**src/rtl/byte_stream_sequencer_if.sv**
```systemverilog
// rtl/byte_stream_sequencer_if.sv - word intake handshake for the byte stream sequencer
interface byte_stream_sequencer_if #(
    parameter int NUM_BYTES = 4
);
    logic [8*NUM_BYTES-1:0] in_data;
    logic                   in_valid;
    logic                   in_ready;

    modport master (
        output in_data,
        output in_valid,
        input  in_ready
    );

    modport slave (
        input  in_data,
        input  in_valid,
        output in_ready
    );
endinterface

```
**src/rtl/byte_stream_sequencer.sv**
```systemverilog
// rtl/byte_stream_sequencer.sv - feeds a captured word to the bit serializer byte by byte
// with a gap slot and an ACK slot per byte; stops early on NACK.
module byte_stream_sequencer #(
    parameter int NUM_BYTES = 4,
    parameter bit MSB_FIRST = 1'b1
) (
    input  logic                    clk,
    input  logic                    reset,
    byte_stream_sequencer_if.slave  word_if,
    input  logic                    ack_in,
    input  logic                    abort,
    output logic                    tx_enable,
    output logic [7:0]              tx_byte,
    output logic                    sda_oe,
    output logic                    busy,
    output logic                    done,
    output logic                    nacked
);

    localparam int W     = 8 * NUM_BYTES;
    localparam int IDX_W = (NUM_BYTES > 1) ? $clog2(NUM_BYTES) : 1;
    localparam logic [IDX_W-1:0] LAST_IDX = IDX_W'(NUM_BYTES - 1);

    typedef enum logic [1:0] {
        IDLE,
        SEND,
        GAP,
        ACK
    } state_t;

    state_t           state_q, state_d;
    logic [W-1:0]     word_q, word_d;
    logic [W-1:0]     word_shl;
    logic [2:0]       bit_q, bit_d;
    logic [IDX_W-1:0] idx_q, idx_d;
    logic             tx_enable_d;
    logic [7:0]       tx_byte_d;
    logic             done_d;
    logic             nacked_d;

    // The serializer shifts out bit 0 first, so reversing puts data bit 7 on the wire first.
    function automatic logic [7:0] wire_order(input logic [7:0] b);
        logic [7:0] r;
        for (int i = 0; i < 8; i++) begin
            r[i] = MSB_FIRST ? b[7-i] : b[i];
        end
        return r;
    endfunction

    assign word_if.in_ready = (state_q == IDLE);
    assign busy             = (state_q != IDLE);

    always_comb begin
        state_d     = state_q;
        word_d      = word_q;
        bit_d       = bit_q;
        idx_d       = idx_q;
        tx_enable_d = 1'b0;
        tx_byte_d   = tx_byte;
        done_d      = 1'b0;
        nacked_d    = 1'b0;
        word_shl    = word_q << 8;

        case (state_q)
            IDLE: begin
                if (word_if.in_valid) begin
                    state_d     = SEND;
                    word_d      = word_if.in_data;
                    idx_d       = '0;
                    bit_d       = 3'd0;
                    tx_enable_d = 1'b1;
                    tx_byte_d   = wire_order(word_if.in_data[W-1 -: 8]);
                end
            end
            SEND: begin
                tx_enable_d = 1'b1;
                bit_d       = bit_q + 3'd1;
                if (bit_q == 3'd7) begin
                    state_d     = GAP;
                    tx_enable_d = 1'b0;
                    bit_d       = 3'd0;
                end
            end
            GAP: begin
                state_d = ACK;
            end
            ACK: begin
                if (ack_in) begin
                    state_d  = IDLE;
                    done_d   = 1'b1;
                    nacked_d = 1'b1;
                end else if (idx_q == LAST_IDX) begin
                    state_d = IDLE;
                    done_d  = 1'b1;
                end else begin
                    // Current byte always sits at the top of word_q; shift the next one up.
                    state_d     = SEND;
                    idx_d       = idx_q + IDX_W'(1);
                    word_d      = word_shl;
                    tx_enable_d = 1'b1;
                    tx_byte_d   = wire_order(word_shl[W-1 -: 8]);
                end
            end
            default: begin
                state_d = IDLE;
            end
        endcase
    end

    always_ff @(posedge clk) begin
        if (reset || abort) begin
            state_q   <= IDLE;
            word_q    <= '0;
            bit_q     <= 3'd0;
            idx_q     <= '0;
            tx_enable <= 1'b0;
            tx_byte   <= 8'h00;
            sda_oe    <= 1'b0;
            done      <= 1'b0;
            nacked    <= 1'b0;
        end else begin
            state_q   <= state_d;
            word_q    <= word_d;
            bit_q     <= bit_d;
            idx_q     <= idx_d;
            tx_enable <= tx_enable_d;
            tx_byte   <= tx_byte_d;
            // The serializer output is registered, so the last bit stays on the wire through GAP.
            sda_oe    <= tx_enable;
            done      <= done_d;
            nacked    <= nacked_d;
        end
    end

endmodule

```
**src/flat_wrapper.sv**
```systemverilog
// flat-port wrapper written by rule: the top's interface ports become plain ports
module byte_stream_sequencer_flat 
#(
    parameter int NUM_BYTES = 4,
    parameter bit MSB_FIRST = 1'b1
)
  (clk, reset, ack_in, abort, tx_enable, tx_byte, sda_oe, busy, done, nacked, word_if_in_data, word_if_in_valid, word_if_in_ready);
  byte_stream_sequencer_if #(.NUM_BYTES(NUM_BYTES)) word_if_i ();
  input  logic clk;
  input  logic reset;
  input  logic ack_in;
  input  logic abort;
  output logic tx_enable;
  output logic [7:0] tx_byte;
  output logic sda_oe;
  output logic busy;
  output logic done;
  output logic nacked;
  input wire logic [$bits(word_if_i.in_data)-1:0] word_if_in_data;
  input wire logic [$bits(word_if_i.in_valid)-1:0] word_if_in_valid;
  output wire logic [$bits(word_if_i.in_ready)-1:0] word_if_in_ready;
  assign word_if_i.in_data = word_if_in_data;
  assign word_if_i.in_valid = word_if_in_valid;
  assign word_if_in_ready = word_if_i.in_ready;
  byte_stream_sequencer #(.NUM_BYTES(NUM_BYTES), .MSB_FIRST(MSB_FIRST)) u_core (.clk(clk), .reset(reset), .word_if(word_if_i), .ack_in(ack_in), .abort(abort), .tx_enable(tx_enable), .tx_byte(tx_byte), .sda_oe(sda_oe), .busy(busy), .done(done), .nacked(nacked));
endmodule
```
**config.mk**
```make
export PLATFORM = ihp-sg13g2
export DESIGN_NAME = byte_stream_sequencer_flat
export DESIGN_NICKNAME = d
export VERILOG_FILES = /design/src/rtl/byte_stream_sequencer_if.sv /design/src/rtl/byte_stream_sequencer.sv /design/src/flat_wrapper.sv
export SDC_FILE = /design/constraint.sdc
export NUM_CORES = 1
export LEC_CHECK = 0
export BUFFER_PORTS_ARGS = -buffer_cell sg13g2_buf_4
export CORE_MARGIN = 20
export CORE_UTILIZATION = 56
export CTS_BUF_LIST = sg13g2_buf_2 sg13g2_buf_4 sg13g2_buf_8
export CTS_CLUSTER_DIAMETER = 30
export DETAILED_ROUTE_END_ITERATION = 10
export GPL_TIMING_DRIVEN = 0
export PLACE_DENSITY = 0.86
export SLEW_MARGIN = 10
export SYNTH_ARGS = -nofsm -noshare
export SYNTH_HDL_FRONTEND = slang
export SYNTH_SLANG_ARGS = --single-unit
export TNS_END_PERCENT = 100
```
**constraint.sdc**
```tcl
create_clock -name clk -period 1.35 [get_ports clk]
set_clock_uncertainty 0.1 [all_clocks]
set_input_delay 0.135 -clock clk [delete_from_list [all_inputs] [get_ports clk]]
set_output_delay 0.135 -clock clk [all_outputs]
set_load 0.02 [all_outputs]
```
**ihp-sg13g2_excerpts/config.mk**
```make
# Some lines of ihp-sg13g2/config.mk
# A value set with ?= is a default, which the design's own settings replace.
export DONT_USE_CELLS += \
sg13g2_lgcp_1 \
sg13g2_sighold \
sg13g2_slgcp_1 \
sg13g2_dfrbp_2
export IO_PLACER_V ?= Metal2
export IO_PLACER_H ?= Metal3
export MIN_ROUTING_LAYER    ?= Metal2
export MAX_ROUTING_LAYER    ?= Metal5
```
**ihp-sg13g2_excerpts/tech.lef**
```lef
# Some lines of ihp-sg13g2/lef/sg13g2_tech.lef
LAYER Metal2
  TYPE ROUTING ;
  DIRECTION VERTICAL ;
  PITCH 0.48 ;
  WIDTH 0.20 ;
END Metal2
LAYER Metal3
  TYPE ROUTING ;
  DIRECTION HORIZONTAL ;
  PITCH 0.42 ;
  WIDTH 0.20 ;
END Metal3
LAYER Metal4
  TYPE ROUTING ;
  DIRECTION VERTICAL ;
  PITCH 0.48 ;
  WIDTH 0.20 ;
END Metal4
LAYER Metal5
  TYPE ROUTING ;
  DIRECTION HORIZONTAL ;
  PITCH 0.42 ;
  WIDTH 0.20 ;
END Metal5
# Some lines of ihp-sg13g2/lef/sg13g2_stdcell.lef
SITE CoreSite
  CLASS CORE ;
  SIZE 0.48 BY 3.78 ;
END CoreSite
```
**ihp-sg13g2_excerpts/setRC.tcl**
```tcl
# Some lines of ihp-sg13g2/setRC.tcl
# Resistance in kohm and capacitance in pF, per um of wire. Final timing uses extracted values instead.
set_layer_rc -layer Metal2 -resistance 2.53519E-03 -capacitance 1.69121E-04
set_layer_rc -layer Metal3 -resistance 1.54329E-03 -capacitance 1.82832E-04
set_layer_rc -layer Metal4 -resistance 6.31424E-04 -capacitance 1.66454E-04
set_layer_rc -layer Metal5 -resistance 6.84051E-04 -capacitance 8.57431E-05
set_wire_rc -signal -resistance 2.07259E-03 -capacitance 1.73072E-04
set_wire_rc -clock -resistance 2.48603E-03 -capacitance 1.44812E-04
```
**ihp-sg13g2_excerpts/cells.lib**
```liberty
/* Excerpt of the cell library that the flow read, with its values unchanged. Cells: for some kinds
   of gate, the type with the most instances after synthesis (run 1). It also covers part of the
   worst setup path after layout (run 1). Delay tables are given for some arcs of that path. The
   other tables are samples, cut to their first index points. Other cells, attributes and tables are
   omitted. */
/* ihp-sg13g2/lib/sg13g2_stdcell_typ_1p20V_25C.lib */
library (sg13g2_stdcell_typ_1p20V_25C) {
  delay_model : table_lookup;
  capacitive_load_unit (1,pf);
  leakage_power_unit : "1pW";
  time_unit : "1ns";
  voltage_unit : "1V";
  nom_temperature : 25;
  nom_voltage : 1.2;
  operating_conditions (sg13g2_stdcell_typ_1p20V_25C) {
    process : 1;
    temperature : 25;
    voltage : 1.2;
  }
  power_lut_template (POWER_7x7ds1) {
    variable_1 : input_transition_time;
    variable_2 : total_output_net_capacitance;
  }
  lu_table_template (TIMING_DELAY_7x7ds1) {
    variable_1 : input_net_transition;
    variable_2 : total_output_net_capacitance;
  }
  power_lut_template (passive_POWER_7x1ds1) {
    variable_1 : input_transition_time;
  }
  cell (sg13g2_a21oi_1) {
    area : 9.072;
    cell_leakage_power : 114.477;
    pin (Y) {
      direction : "output";
      function : "!((A1*A2)+B1)";
    }
    pin (A1) {
      direction : "input";
      capacitance : 0.00301392;
      rise_capacitance : 0.00298592;
      fall_capacitance : 0.00304192;
    }
    pin (A2) {
      direction : "input";
      capacitance : 0.00304949;
      rise_capacitance : 0.00309582;
      fall_capacitance : 0.00300316;
    }
    pin (B1) {
      direction : "input";
      capacitance : 0.00287829;
      rise_capacitance : 0.0029488;
      fall_capacitance : 0.00280779;
    }
  }
  cell (sg13g2_buf_8) {
    area : 23.5872;
    pin (X) {
      direction : "output";
      function : "A";
      timing () {
        related_pin : "A";
        timing_sense : positive_unate;
        timing_type : combinational;
        cell_rise (TIMING_DELAY_7x7ds1) {
          index_1 ("0.0186, 0.0966, 0.174, 0.3294, 0.6408, 1.263, 2.5074");
          index_2 ("0.001, 0.1872, 0.312, 0.5184, 0.864, 1.44, 2.4");
          values ( \
            "0.0558704, 0.128711, 0.172578, 0.244419, 0.365035, 0.565099, 0.898737", \
            "0.0936785, 0.167695, 0.211413, 0.283443, 0.403843, 0.604508, 0.938082", \
            "0.118276, 0.194256, 0.23788, 0.309986, 0.430223, 0.630608, 0.964049", \
            "0.153844, 0.234287, 0.277558, 0.348997, 0.468887, 0.668695, 1.00243", \
            "0.202884, 0.292883, 0.335451, 0.406911, 0.526009, 0.725633, 1.05896", \
            "0.269509, 0.377137, 0.419155, 0.489546, 0.608051, 0.806617, 1.13888", \
            "0.359444, 0.487487, 0.536873, 0.606497, 0.725066, 0.923544, 1.25452" \
          );
        }
      }
    }
    pin (A) {
      direction : "input";
      capacitance : 0.00856578;
      rise_capacitance : 0.00870885;
      fall_capacitance : 0.00842272;
    }
  }
  cell (sg13g2_dfrbpq_1) {
    area : 48.9888;
    cell_leakage_power : 510.516;
    pin (Q) {
      direction : "output";
      function : "IQ";
    }
    pin (CLK) {
      direction : "input";
      capacitance : 0.00276968;
      rise_capacitance : 0.00296935;
      fall_capacitance : 0.00253673;
      internal_power () {
        rise_power (passive_POWER_7x1ds1) {
          index_1 ("0.0186, 0.0966, 0.174");
          values ( \
            "0.0110468, 0.0106605, 0.0106869" \
          );
        }
      }
    }
    pin (D) {
      direction : "input";
      capacitance : 0.00141962;
      rise_capacitance : 0.00140953;
      fall_capacitance : 0.00142972;
    }
    pin (RESET_B) {
      direction : "input";
      capacitance : 0.00508666;
      rise_capacitance : 0.00509659;
      fall_capacitance : 0.00507838;
    }
    ff (IQ,IQN) {
      clear : "RESET_B'";
      clocked_on : "CLK";
      next_state : "D";
    }
  }
  cell (sg13g2_dfrbpq_2) {
    area : 50.8032;
    pin (Q) {
      direction : "output";
      function : "IQ";
      timing () {
        related_pin : "CLK";
        timing_sense : non_unate;
        timing_type : rising_edge;
        cell_fall (TIMING_DELAY_7x7ds1) {
          index_1 ("0.0186, 0.0966, 0.174, 0.3294, 0.6408, 1.263, 2.5074");
          index_2 ("0.001, 0.0468, 0.078, 0.1296, 0.216, 0.36, 0.6");
          values ( \
            "0.166796, 0.229169, 0.264228, 0.321604, 0.417295, 0.576601, 0.841756", \
            "0.204373, 0.266674, 0.301771, 0.359087, 0.454836, 0.614001, 0.879566", \
            "0.229688, 0.291984, 0.327085, 0.384473, 0.480137, 0.639458, 0.904642", \
            "0.266348, 0.328652, 0.363775, 0.42114, 0.516847, 0.676008, 0.941281", \
            "0.317347, 0.379652, 0.414753, 0.472102, 0.567793, 0.727, 0.992259", \
            "0.386113, 0.448498, 0.483598, 0.540978, 0.636648, 0.795895, 1.06114", \
            "0.47277, 0.535037, 0.570129, 0.627507, 0.723248, 0.882508, 1.14765" \
          );
        }
      }
    }
    pin (CLK) {
      direction : "input";
      capacitance : 0.00277906;
      rise_capacitance : 0.00297907;
      fall_capacitance : 0.00254571;
    }
    pin (D) {
      direction : "input";
      capacitance : 0.00142328;
      rise_capacitance : 0.00141333;
      fall_capacitance : 0.00143324;
    }
    pin (RESET_B) {
      direction : "input";
      capacitance : 0.00513072;
      rise_capacitance : 0.00514108;
      fall_capacitance : 0.00512209;
    }
    ff (IQ,IQN) {
      clear : "RESET_B'";
      clocked_on : "CLK";
      next_state : "D";
    }
  }
  cell (sg13g2_mux2_1) {
    area : 18.144;
    cell_leakage_power : 246.339;
    pin (X) {
      direction : "output";
      function : "(!S*A0)+(S*A1)";
      internal_power () {
        related_pin : "S";
        rise_power (POWER_7x7ds1) {
          index_1 ("0.0186, 0.0966, 0.174");
          index_2 ("0.001, 0.0234");
          values ( \
            "0.00907677, 0.00945737", \
            "0.00898543, 0.00934673", \
            "0.00895423, 0.00924473" \
          );
        }
      }
    }
    pin (A0) {
      direction : "input";
      capacitance : 0.00278055;
      rise_capacitance : 0.00282301;
      fall_capacitance : 0.00273808;
    }
    pin (A1) {
      direction : "input";
      capacitance : 0.00288461;
      rise_capacitance : 0.0029269;
      fall_capacitance : 0.00284232;
    }
    pin (S) {
      direction : "input";
      capacitance : 0.00505031;
      rise_capacitance : 0.00509659;
      fall_capacitance : 0.00500403;
    }
  }
  cell (sg13g2_nand2b_1) {
    area : 9.072;
    cell_leakage_power : 128.618;
    pin (Y) {
      direction : "output";
      function : "!(!A_N*B)";
    }
    pin (A_N) {
      direction : "input";
      capacitance : 0.00224218;
      rise_capacitance : 0.0022721;
      fall_capacitance : 0.00221226;
    }
    pin (B) {
      direction : "input";
      capacitance : 0.00302537;
      rise_capacitance : 0.00314371;
      fall_capacitance : 0.00290704;
    }
  }
  cell (sg13g2_nor2_1) {
    area : 7.2576;
    cell_leakage_power : 82.9235;
    pin (Y) {
      direction : "output";
      function : "!(A+B)";
    }
    pin (A) {
      direction : "input";
      capacitance : 0.00304068;
      rise_capacitance : 0.00301218;
      fall_capacitance : 0.00306918;
    }
    pin (B) {
      direction : "input";
      capacitance : 0.00291906;
      rise_capacitance : 0.00299277;
      fall_capacitance : 0.00284534;
    }
  }
}
```
Word level (Yosys, flattened, before mapping):

Index checks and enable logic that the tools add are counted.

* flip-flop bits (word level): 43
* input bits: 37
* output and inout bits: 14

* $add $sub $neg: 2
* equality and inequality tests: 9
* multiplexer cells: 28
* bitwise logic cells: 1
* reductions and logical operators: 9

Operators with widths (count)
* $mux W24: 3
* $pmux W24 S2: 1
* $mux W8: 3
* $pmux W8 S2: 1
* $mux W2: 6
* $mux W1: 8
* $pmux W2 S4: 1
* $eq A2 B2 Y1 const B: 3
* $mux W3: 2
* $ne A2 B2 Y1 const B: 3
* $pmux W3 S2: 1
* $reduce_bool A2 Y1: 3
* $pmux W2 S2: 1
* $reduce_and A2 Y1: 2
* $reduce_and A4 Y1: 1
* $add A3 B1 Y3 const B: 1
* $eq A3 B3 Y1 const B: 1
* $pmux W1 S3: 1
* $add A2 B1 Y2 const B: 1
* $eq A2 B1 Y1 const B: 1
* $logic_not A2 Y1: 1
* $ne A2 B1 Y1 const B: 1
* $reduce_or A2 Y1: 1
* $logic_or A1 B1 Y1: 1
* $not A1 Y1: 1

Logic depth before layout (Yosys ltp):

Gate-level depths: netlist (run 1).

* depth after elaboration: 4
* mapped depth: 8
* mapped depth without buffers: 4

Worst setup path after synthesis (run 1):

OpenSTA, ideal clock, no wires.

* path kind: register -> register
* start: register u_core.state_q[1]
* end: register u_core.tx_enable
* setup time: 0.139 ns
* arrival: 0.837 ns
* setup slack: 0.274 ns
* stages on the path, launching flop included: 8
* buffers on the path: 4
* clock period less this slack: 1.076 ns
* cell sequence: dfrbpq_1 buf_4 nor2_2 a22oi_1 buf_4 buf_8 buf_8 a221oi_1

* cells in the longest elaborated chain, start to end: 2
* elaborated cells between the ends (all ways): 4
* those cells by class: eq/ne: 2; mux: 1; reduce/logical: 1

RTL lines
* from (decl): RTL line byte_stream_sequencer.sv:31 `state_t state_q, state_d;`
* from (signal assigned): RTL line byte_stream_sequencer.sv:122 `state_q <= state_d;`
* $logic_not A2 Y1
* named net word_if_in_ready: RTL line flat_wrapper.sv:21 `output wire logic [$bits(word_if_i.in_ready)-1:0] word_if_in_ready;`
* $pmux W1 S3: RTL line byte_stream_sequencer.sv:64 `case (state_q)`
* to (signal assigned): RTL line byte_stream_sequencer.sv:126 `tx_enable <= tx_enable_d;`
* to (decl): RTL line byte_stream_sequencer.sv:12 `output logic tx_enable,`

The timed path passes the listed nets, and every way through them passes these cells.
A chain may end at the register's enable or synchronous reset.

Worst setup path after layout (run 1):

* start: register u_core.state_q[1]
* end: register u_core.word_q[6]

* cells in the longest elaborated chain, start to end: 3
* elaborated cells between the ends (all ways): 8
* those cells by class: eq/ne: 4; mux: 1; reduce/logical: 3

RTL lines
* $eq A2 B2 Y1 / $logic_not A2 Y1 (equally long branches): RTL line byte_stream_sequencer.sv:64
* $ne A2 B2 Y1 (no line) / $reduce_bool A2 Y1 (equally long branches)
* $reduce_and A4 Y1 (no line)
* to (signal assigned): RTL line byte_stream_sequencer.sv:123 `word_q <= word_d;`
* to (decl): RTL line byte_stream_sequencer.sv:32 `logic [W-1:0] word_q, word_d;`

Parallel ways exist; a longest one is shown, timed or not.

Cells and area after synthesis (run 1), for the excerpt's cell types:

Instances and area
* dfrbpq_1: count 43, total area 2106.5 sq um
* mux2_1: count 25, total area 453.6 sq um
* a21oi_1: count 20, total area 181.4 sq um
* nand2b_1: count 19, total area 172.4 sq um
* nor2_1: count 14, total area 101.6 sq um
* buf_8: count 2, total area 47.2 sq um
* other types (18): count 101, total area 894.4 sq um
* all cells: count 224, total area 3957.1 sq um

Worst setup path after layout (run 1), arc by arc:

Loads are pin plus wire capacitance. Wire resistance can move a delay away from a plain table lookup.

* path kind: register -> register
* clock arrival at the launching flip-flop: 0.2228 ns

Arcs
* dfrbpq_2: arc CLK -> Q, edge in and out rise -> fall, input wire delay 0.0000 ns, slew at the input 0.0455 ns, load 0.0152 pF, cell delay 0.1990 ns
* buf_8: arc A -> X, edge in and out fall -> fall, input wire delay 0.0003 ns, slew at the input 0.0363 ns, load 0.0352 pF, cell delay 0.0834 ns
* and2_2: arc B -> X, edge in and out fall -> fall, input wire delay 0.0002 ns, slew at the input 0.0284 ns, load 0.0123 pF, cell delay 0.0953 ns
* a22oi_1: arc B1 -> Y, edge in and out fall -> rise, input wire delay 0.0002 ns, slew at the input 0.0337 ns, load 0.0096 pF, cell delay 0.1142 ns
* buf_4: arc A -> X, edge in and out rise -> rise, input wire delay 0.0002 ns, slew at the input 0.1168 ns, load 0.0136 pF, cell delay 0.1307 ns
* buf_8: arc A -> X, edge in and out rise -> rise, input wire delay 0.0002 ns, slew at the input 0.0347 ns, load 0.0290 pF, cell delay 0.0745 ns
* buf_16: arc A -> X, edge in and out rise -> rise, input wire delay 0.0007 ns, slew at the input 0.0278 ns, load 0.0284 pF, cell delay 0.0658 ns
* buf_16: arc A -> X, edge in and out rise -> rise, input wire delay 0.0003 ns, slew at the input 0.0213 ns, load 0.0261 pF, cell delay 0.0622 ns
* buf_2: arc A -> X, edge in and out rise -> rise, input wire delay 0.0000 ns, slew at the input 0.0204 ns, load 0.0138 pF, cell delay 0.0764 ns
* nand3_1: arc B -> Y, edge in and out rise -> fall, input wire delay 0.0003 ns, slew at the input 0.0385 ns, load 0.0068 pF, cell delay 0.0958 ns
* o21ai_1: arc B1 -> Y, edge in and out fall -> rise, input wire delay 0.0001 ns, slew at the input 0.0879 ns, load 0.0053 pF, cell delay 0.0656 ns

* arrival: 1.2883 ns
* required time: 1.3354 ns
* setup slack: 0.0471 ns

==> results of run 1 <==
[routing by layer]
metal / vias to the layer above / share of wire [%] / wire [um]
Metal5: - / 0 / 0
Metal4: 0 / 4.0 / 348
Metal3: 46 / 42 / 3620
Metal2: 832 / 54 / 4653
Metal1: 1008 / - / -
[worst max-delay path, cell delays in order, from the launching register on]
cell and delay (ns):
dfrbpq_2 0.20, buf_8 0.08, and2_2 0.10, a22oi_1 0.11, buf_4 0.13, buf_8 0.07, buf_16 0.07, buf_16 0.06
buf_2 0.08, nand3_1 0.10, o21ai_1 0.07
[where the power goes]
group          total, mW  internal [mW]  switching [mW]
clock network      0.548          0.256           0.292
logic              0.353          0.209           0.144
registers           1.78           1.77          0.0139
total               2.68           2.23           0.450
[registers in the layout (all words and copies together) (netlist names)]
signal            cells
u_core.state_q        2
u_core.done           1
u_core.tx_enable      1
u_core.word_q        24
u_core.sda_oe         1
u_core.tx_byte        8
u_core.bit_q          3
u_core.idx_q          2
u_core.nacked         1
[cell usage after synthesis, drive strengths merged]
library cell / n
inv: 12
dfrbpq: 43
and2: 2
a21o: 1
o21ai: 11
buf: 18
a21oi: 20
nor3: 11
mux2: 25
nor2: 15
xor2: 1
a22oi: 3
or2: 1
and3: 2
nor2b: 8
tiehi: 1
nand3: 11
nand2b: 19
a221oi: 2
nand2: 18
[final timing paths]
kind,from,endpoint,cells past startpoint
worst min register to register,u_core.tx_enable,u_core.sda_oe,1
worst max register to register,u_core.state_q[1],u_core.word_q[6],10
worst max-delay path,u_core.state_q[1],u_core.word_q[6],10
worst min-delay path,ack_in,u_core.done,3
[kinds of logic after synthesis]
group	after synthesis	share of synthesized area [%]
and+or+nand+nor	87	18.71
xor gates and xnor gates	1	0.3668
buffers and inverters	30	7.061
other	1	0.1834
AOI/OAI and AO/OA	37	8.984
muxes	25	11.46
DFF	43	53.23
[area by class of cell]
type | instances | area, um^2
fillers | 232 | 945.3
tie cells | 43 | 312.1
multi-input cells | 150 | 1593
flip-flops and latches | 43 | 2110
inverters | 12 | 65.32
repair buffers | 83 | 1239
clock buffers | 9 | 130.6
clock inverters | 5 | 27.22
plain buffers | 16 | 206.8
[what timing repair did]
item,in CTS,in global routing
hold buffers,10,0
gates resized for setup,19,20
endpoints found under the setup margin,32,33
setup buffers,2,7
hold endpoints to repair,10,0
pin swaps,4,3
==> results.ini, run 1 <==
[global_routing]
antenna_found_initial=0
grt_max_degree=9
grt-ovfl-total=0
grt_pass1_vias=1890
grt.metal3_usage_pct=11.08
grt_pass1_wl_um=12580
gr-usage-metal2_pct=19.42
grt.metal4_usage_pct=0
grt_usage_pct=7.362
top_usage_layer=Metal2

[sta]
finalSetupViolCount=0
maxSlewViolCount=0
tns_ns=0
finalHoldViolations=0
drv_fanout=0
period_share_pct=96.51
rsz0062_at_grt=yes
slew_headroom_pct=91.88
fin_crit_ns=1.303
hold_slack_ns=0.02568
layout_setup_ws_ns=0.04714
fmax_mhz=767.5
tightest_slew_ns=0.2037

[cells_and_area]
drive_above_1_share_pct=25.48
final_common_cell=buf_4
final_cell_area_mm2=0.005685
utilization_pct=85.74
fin_cells=361
area_delta_synth_final_pct=43.65
design.final.nets=395
layout_common_cells=63 x buf_4, 43 x tiehi, 41 x dfrbpq_1
n_antenna_cell=0

[placed_design]
dpl.hpwl_um=6230
placed_area_mm2=0.005089
place_ws_ns=-0.4139
gp_congestion=0.5138
placed_cells=330
port_buffers=50

[drt]
ant_nets=0
avgViaCountPerCell=5.224
vias=1886
wl_per_cell_um=23.88
firstDrtPassIters=4
drc=0
finalWirelength_um=8622
drt_iter0_drc=124

[floorplan]
pin_count=51
die-area_mm2=0.01539
placementRows=21
die_y_um=124.1
initial_core_util_pct=59.69
core_mm2=0.006630
die_w_um=124.1
tap_cells=0

[cts]
cts-root-buf=buf_4
cts_tree=built
htree_num_levels=3
clk_path_buf_depth=2
clk_latency_ns=0.22
clock-sinks=43
clkTransAtPathRegs_ns=0.05
cts_buffers=9

[synth]
ys_seq_elements=43
syn_area_per_cell_um2=17.67
synthCells=224
yosysWarningCount=1
syn_area_mm2=0.003957
ys_top_cells_by_area=dfrbpq_1 53%, mux2_1 11%, a21oi_1 4.6%
synth_top_area_share_pct=53.23
yosysSeqAreaShare_pct=53.23
yosys.cell_types.count=24
post-synth-top-area-cell=dfrbpq_1

[critical_path]
crit_fanout=7
setup.worst_path.class=flop to flop
required_ns=1.34
end_kind=flop
cp-start-kind=flop
arrival_ns=1.29
reg2reg_setup_slack_ns=0.05

[pwr]
powerDensity_mw_per_mm2=471.9
p_leak_nw=108.9
peakVddDrop_mv=3.747
p_total_mw=2.683

[job]
drv_cap=0

[worst_hold_path]
hold_class=primary input to flop

[status]
status=finished clean

Note: power is estimated with default switching activity, not from simulation.
==> run 2, diff against run 1 <==
- CORE_ASPECT_RATIO: not set -> 1.75
==> run 2 against run 1 <==
Count of clock-buffer cells in the layout unchanged. Clock power about the same. Cell area decreased by 1.1%. Die area increased by 1.7%. Global-route usage increased by 0.37 points. Via count increased by 2.5%.
==> results.ini, run 2 (synthesis gave the netlist of run 1 again) <==
[placed_design]
gp_congestion=0.5212  ; was 0.5138
dpl.hpwl_um=6386  ; was 6230 um
place_ws_ns=-0.3903  ; was -0.4139 ns
port_buffers=50  ; unchanged

[cts]
clock-sinks=43  ; unchanged
cts_buffers=9  ; unchanged
clkTransAtPathRegs_ns=0.05  ; about the same
cts_tree=built  ; unchanged
htree_num_levels=3  ; unchanged
clk_latency_ns=0.23  ; was 0.22 ns
clk_path_buf_depth=2  ; unchanged
cts-root-buf=buf_4  ; unchanged

[sta]
fmax_mhz=768.9  ; was 767.5 MHz
drv_fanout=0  ; unchanged
hold_slack_ns=0.02455  ; was 0.02568 ns
finalSetupViolCount=0  ; unchanged
layout_setup_ws_ns=0.04942  ; was 0.04714 ns
slew_headroom_pct=92.66  ; was 91.88%
period_share_pct=96.34  ; was 96.51%
tightest_slew_ns=0.1840  ; was 0.2037 ns
finalHoldViolations=0  ; unchanged
tns_ns=0  ; unchanged
maxSlewViolCount=0  ; unchanged
fin_crit_ns=1.301  ; was 1.303 ns

[global_routing]
grt_usage_pct=7.732  ; was 7.362%
grt_pass1_vias=1940  ; was 1890
grt_max_degree=9  ; unchanged
antenna_found_initial=0  ; unchanged
grt-ovfl-total=0  ; unchanged
grt_pass1_wl_um=12900  ; was 12580 um

[floorplan]
die_y_um=151.2  ; was 124.1 um
pin_count=51  ; unchanged
core_mm2=0.006706  ; was 0.006630 mm^2
die_w_um=103.5  ; was 124.1 um
tap_cells=0  ; unchanged
placementRows=28  ; was 21
initial_core_util_pct=59.01  ; was 59.69%
die-area_mm2=0.01566  ; was 0.01539 mm^2

[cells_and_area]
largest_reg_flops=24  ; unchanged
n_antenna_cell=0  ; unchanged
drive_above_1_share_pct=23.18  ; was 25.48%
final_common_cell=buf_4  ; unchanged
regMostFlops=u_core.word_q  ; unchanged
area_delta_synth_final_pct=42.00  ; was 43.65%
top_regs=u_core.word_q (24), u_core.tx_byte (8), u_core.bit_q (3)  ; unchanged
fill_cells=267  ; was 232
design.final.nets=392  ; was 395
layout_common_cells=67 x buf_4, 43 x tiehi, 42 x dfrbpq_1  ; was 63 x buf_4, 43 x tiehi, 41 x dfrbpq_1
utilization_pct=83.79  ; was 85.74%

[critical_path]
required_ns=1.34  ; about the same
crit_fanout=8  ; was 7
arrival_ns=1.29  ; about the same
cp-start-kind=flop  ; unchanged
end_kind=flop  ; unchanged
setup.worst_path.class=flop to flop  ; unchanged

[drt]
finalWirelength_um=8409  ; was 8622 um
drc=0  ; unchanged
wl_per_cell_um=23.49  ; was 23.88 um
drt_iter0_drc=89  ; was 124
vias=1934  ; was 1886
avgViaCountPerCell=5.402  ; was 5.224
ant_nets=0  ; unchanged
firstDrtPassIters=4  ; unchanged

[job]
drv_cap=0  ; unchanged

[pwr]
p_sw_share_pct=16.66  ; was 16.77%
p_leak_nw=111.2  ; was 108.9 nW
internal-power_mw=2.218  ; was 2.233 mW
seqPwrFrac_pct=66.9  ; was 66.4%
p_comb_share_pct=12.5  ; was 13.2%
switchingPower_mw=0.4432  ; was 0.4498 mW
peakVddDrop_mv=4.516  ; was 3.747 mV
powerDensity_mw_per_mm2=473.6  ; was 471.9 mW/mm^2
clkPwrFrac_pct=20.6  ; was 20.4%

[worst_hold_path]
hold_class=primary input to flop  ; unchanged

[status]
status=finished clean  ; unchanged

==> run 2: cell types whose count changed in the layout (fill, tap and decap cells not counted), moves of 2 or more <==
cell	change
buf_2	-2
nor2b_1	+3
buf_8	-5
a21oi_2	-2
a21oi_1	+2
buf_4	+4
nor2b_2	-3
==> run 2: final timing paths <==
kind | from | end | slack [ns] | cells after the start
worst max register to register | u_core.state_q[0] | u_core.word_q[3] | 0.05 | 11
worst min-delay path | ack_in | u_core.idx_q[0] | 0.02 | 4
worst min register to register | u_core.word_q[2] | u_core.word_q[2] | 0.20 | 2
worst max-delay path | u_core.state_q[0] | u_core.word_q[3] | 0.05 | 11
==> run 2: metal layers <==
metal   wire length, um  share of wire (%)  track usage, %
Metal2             4943                 59           22.62
Metal3             2971                 35           9.581
Metal4              493                5.9          0.3953
Metal5                0                  0               0
==> run 2: metrics by stage <==
| step | cell area [um^2] | power [mW] | cells |
|---|---|---|---|
| 5_1_grt | 5619 | 2.743 | 358 |
| 4_1_cts | 5479 | 2.642 | 356 |
| 2_1_floorplan | 4262 | 1.948 | 266 |
| 6_report | 5619 | 2.661 | 358 |
| 3_3_place_gp | 4988 | 2.052 | 316 |
| 3_5_place_dp | 5089 | 2.072 | 330 |
==> run 2: repair_timing <==
| item | 4_1_cts | 5_1_grt |
|---|---|---|
| endpoints found under the setup margin | 32 | 28 |
| gates resized for setup | 14 | 13 |
| endpoints found under the hold margin | 10 | 0 |
| setup buffers | 2 | 3 |
| hold buffers | 10 | 0 |
| pin swaps | 2 | 2 |
==> run 2: power by group through the flow <==
stage	logic [mW]	clock network [mW]	registers, mW
2_1_floorplan	0.143	0	1.81
3_3_place_gp	0.252	0	1.80
3_5_place_dp	0.270	0	1.80
4_1_cts	0.302	0.561	1.78
5_1_grt	0.359	0.604	1.78
6_report	0.333	0.548	1.78
==> run 2: final cells by class <==
cell class	instances	area, um^2	area share [%]
clock buffers	9	130.6	2.325
flip-flops and latches	43	2108	37.52
tie cells	43	312.1	5.554
clock inverters	5	27.22	0.4843
inverters	12	65.32	1.162
repair buffers	79	1185	21.08
plain buffers	17	221.4	3.939
multi-input cells	150	1569	27.93
==> run 2: critical path, cell delays in order, from the launching register on <==
cell,delay [ns]
dfrbpq_1,0.18
buf_4,0.08
buf_8,0.07
and2_1,0.09
a22oi_1,0.10
buf_4,0.13
buf_8,0.08
buf_16,0.07
buf_16,0.07
buf_16,0.07
nand3_1,0.07
o21ai_1,0.06
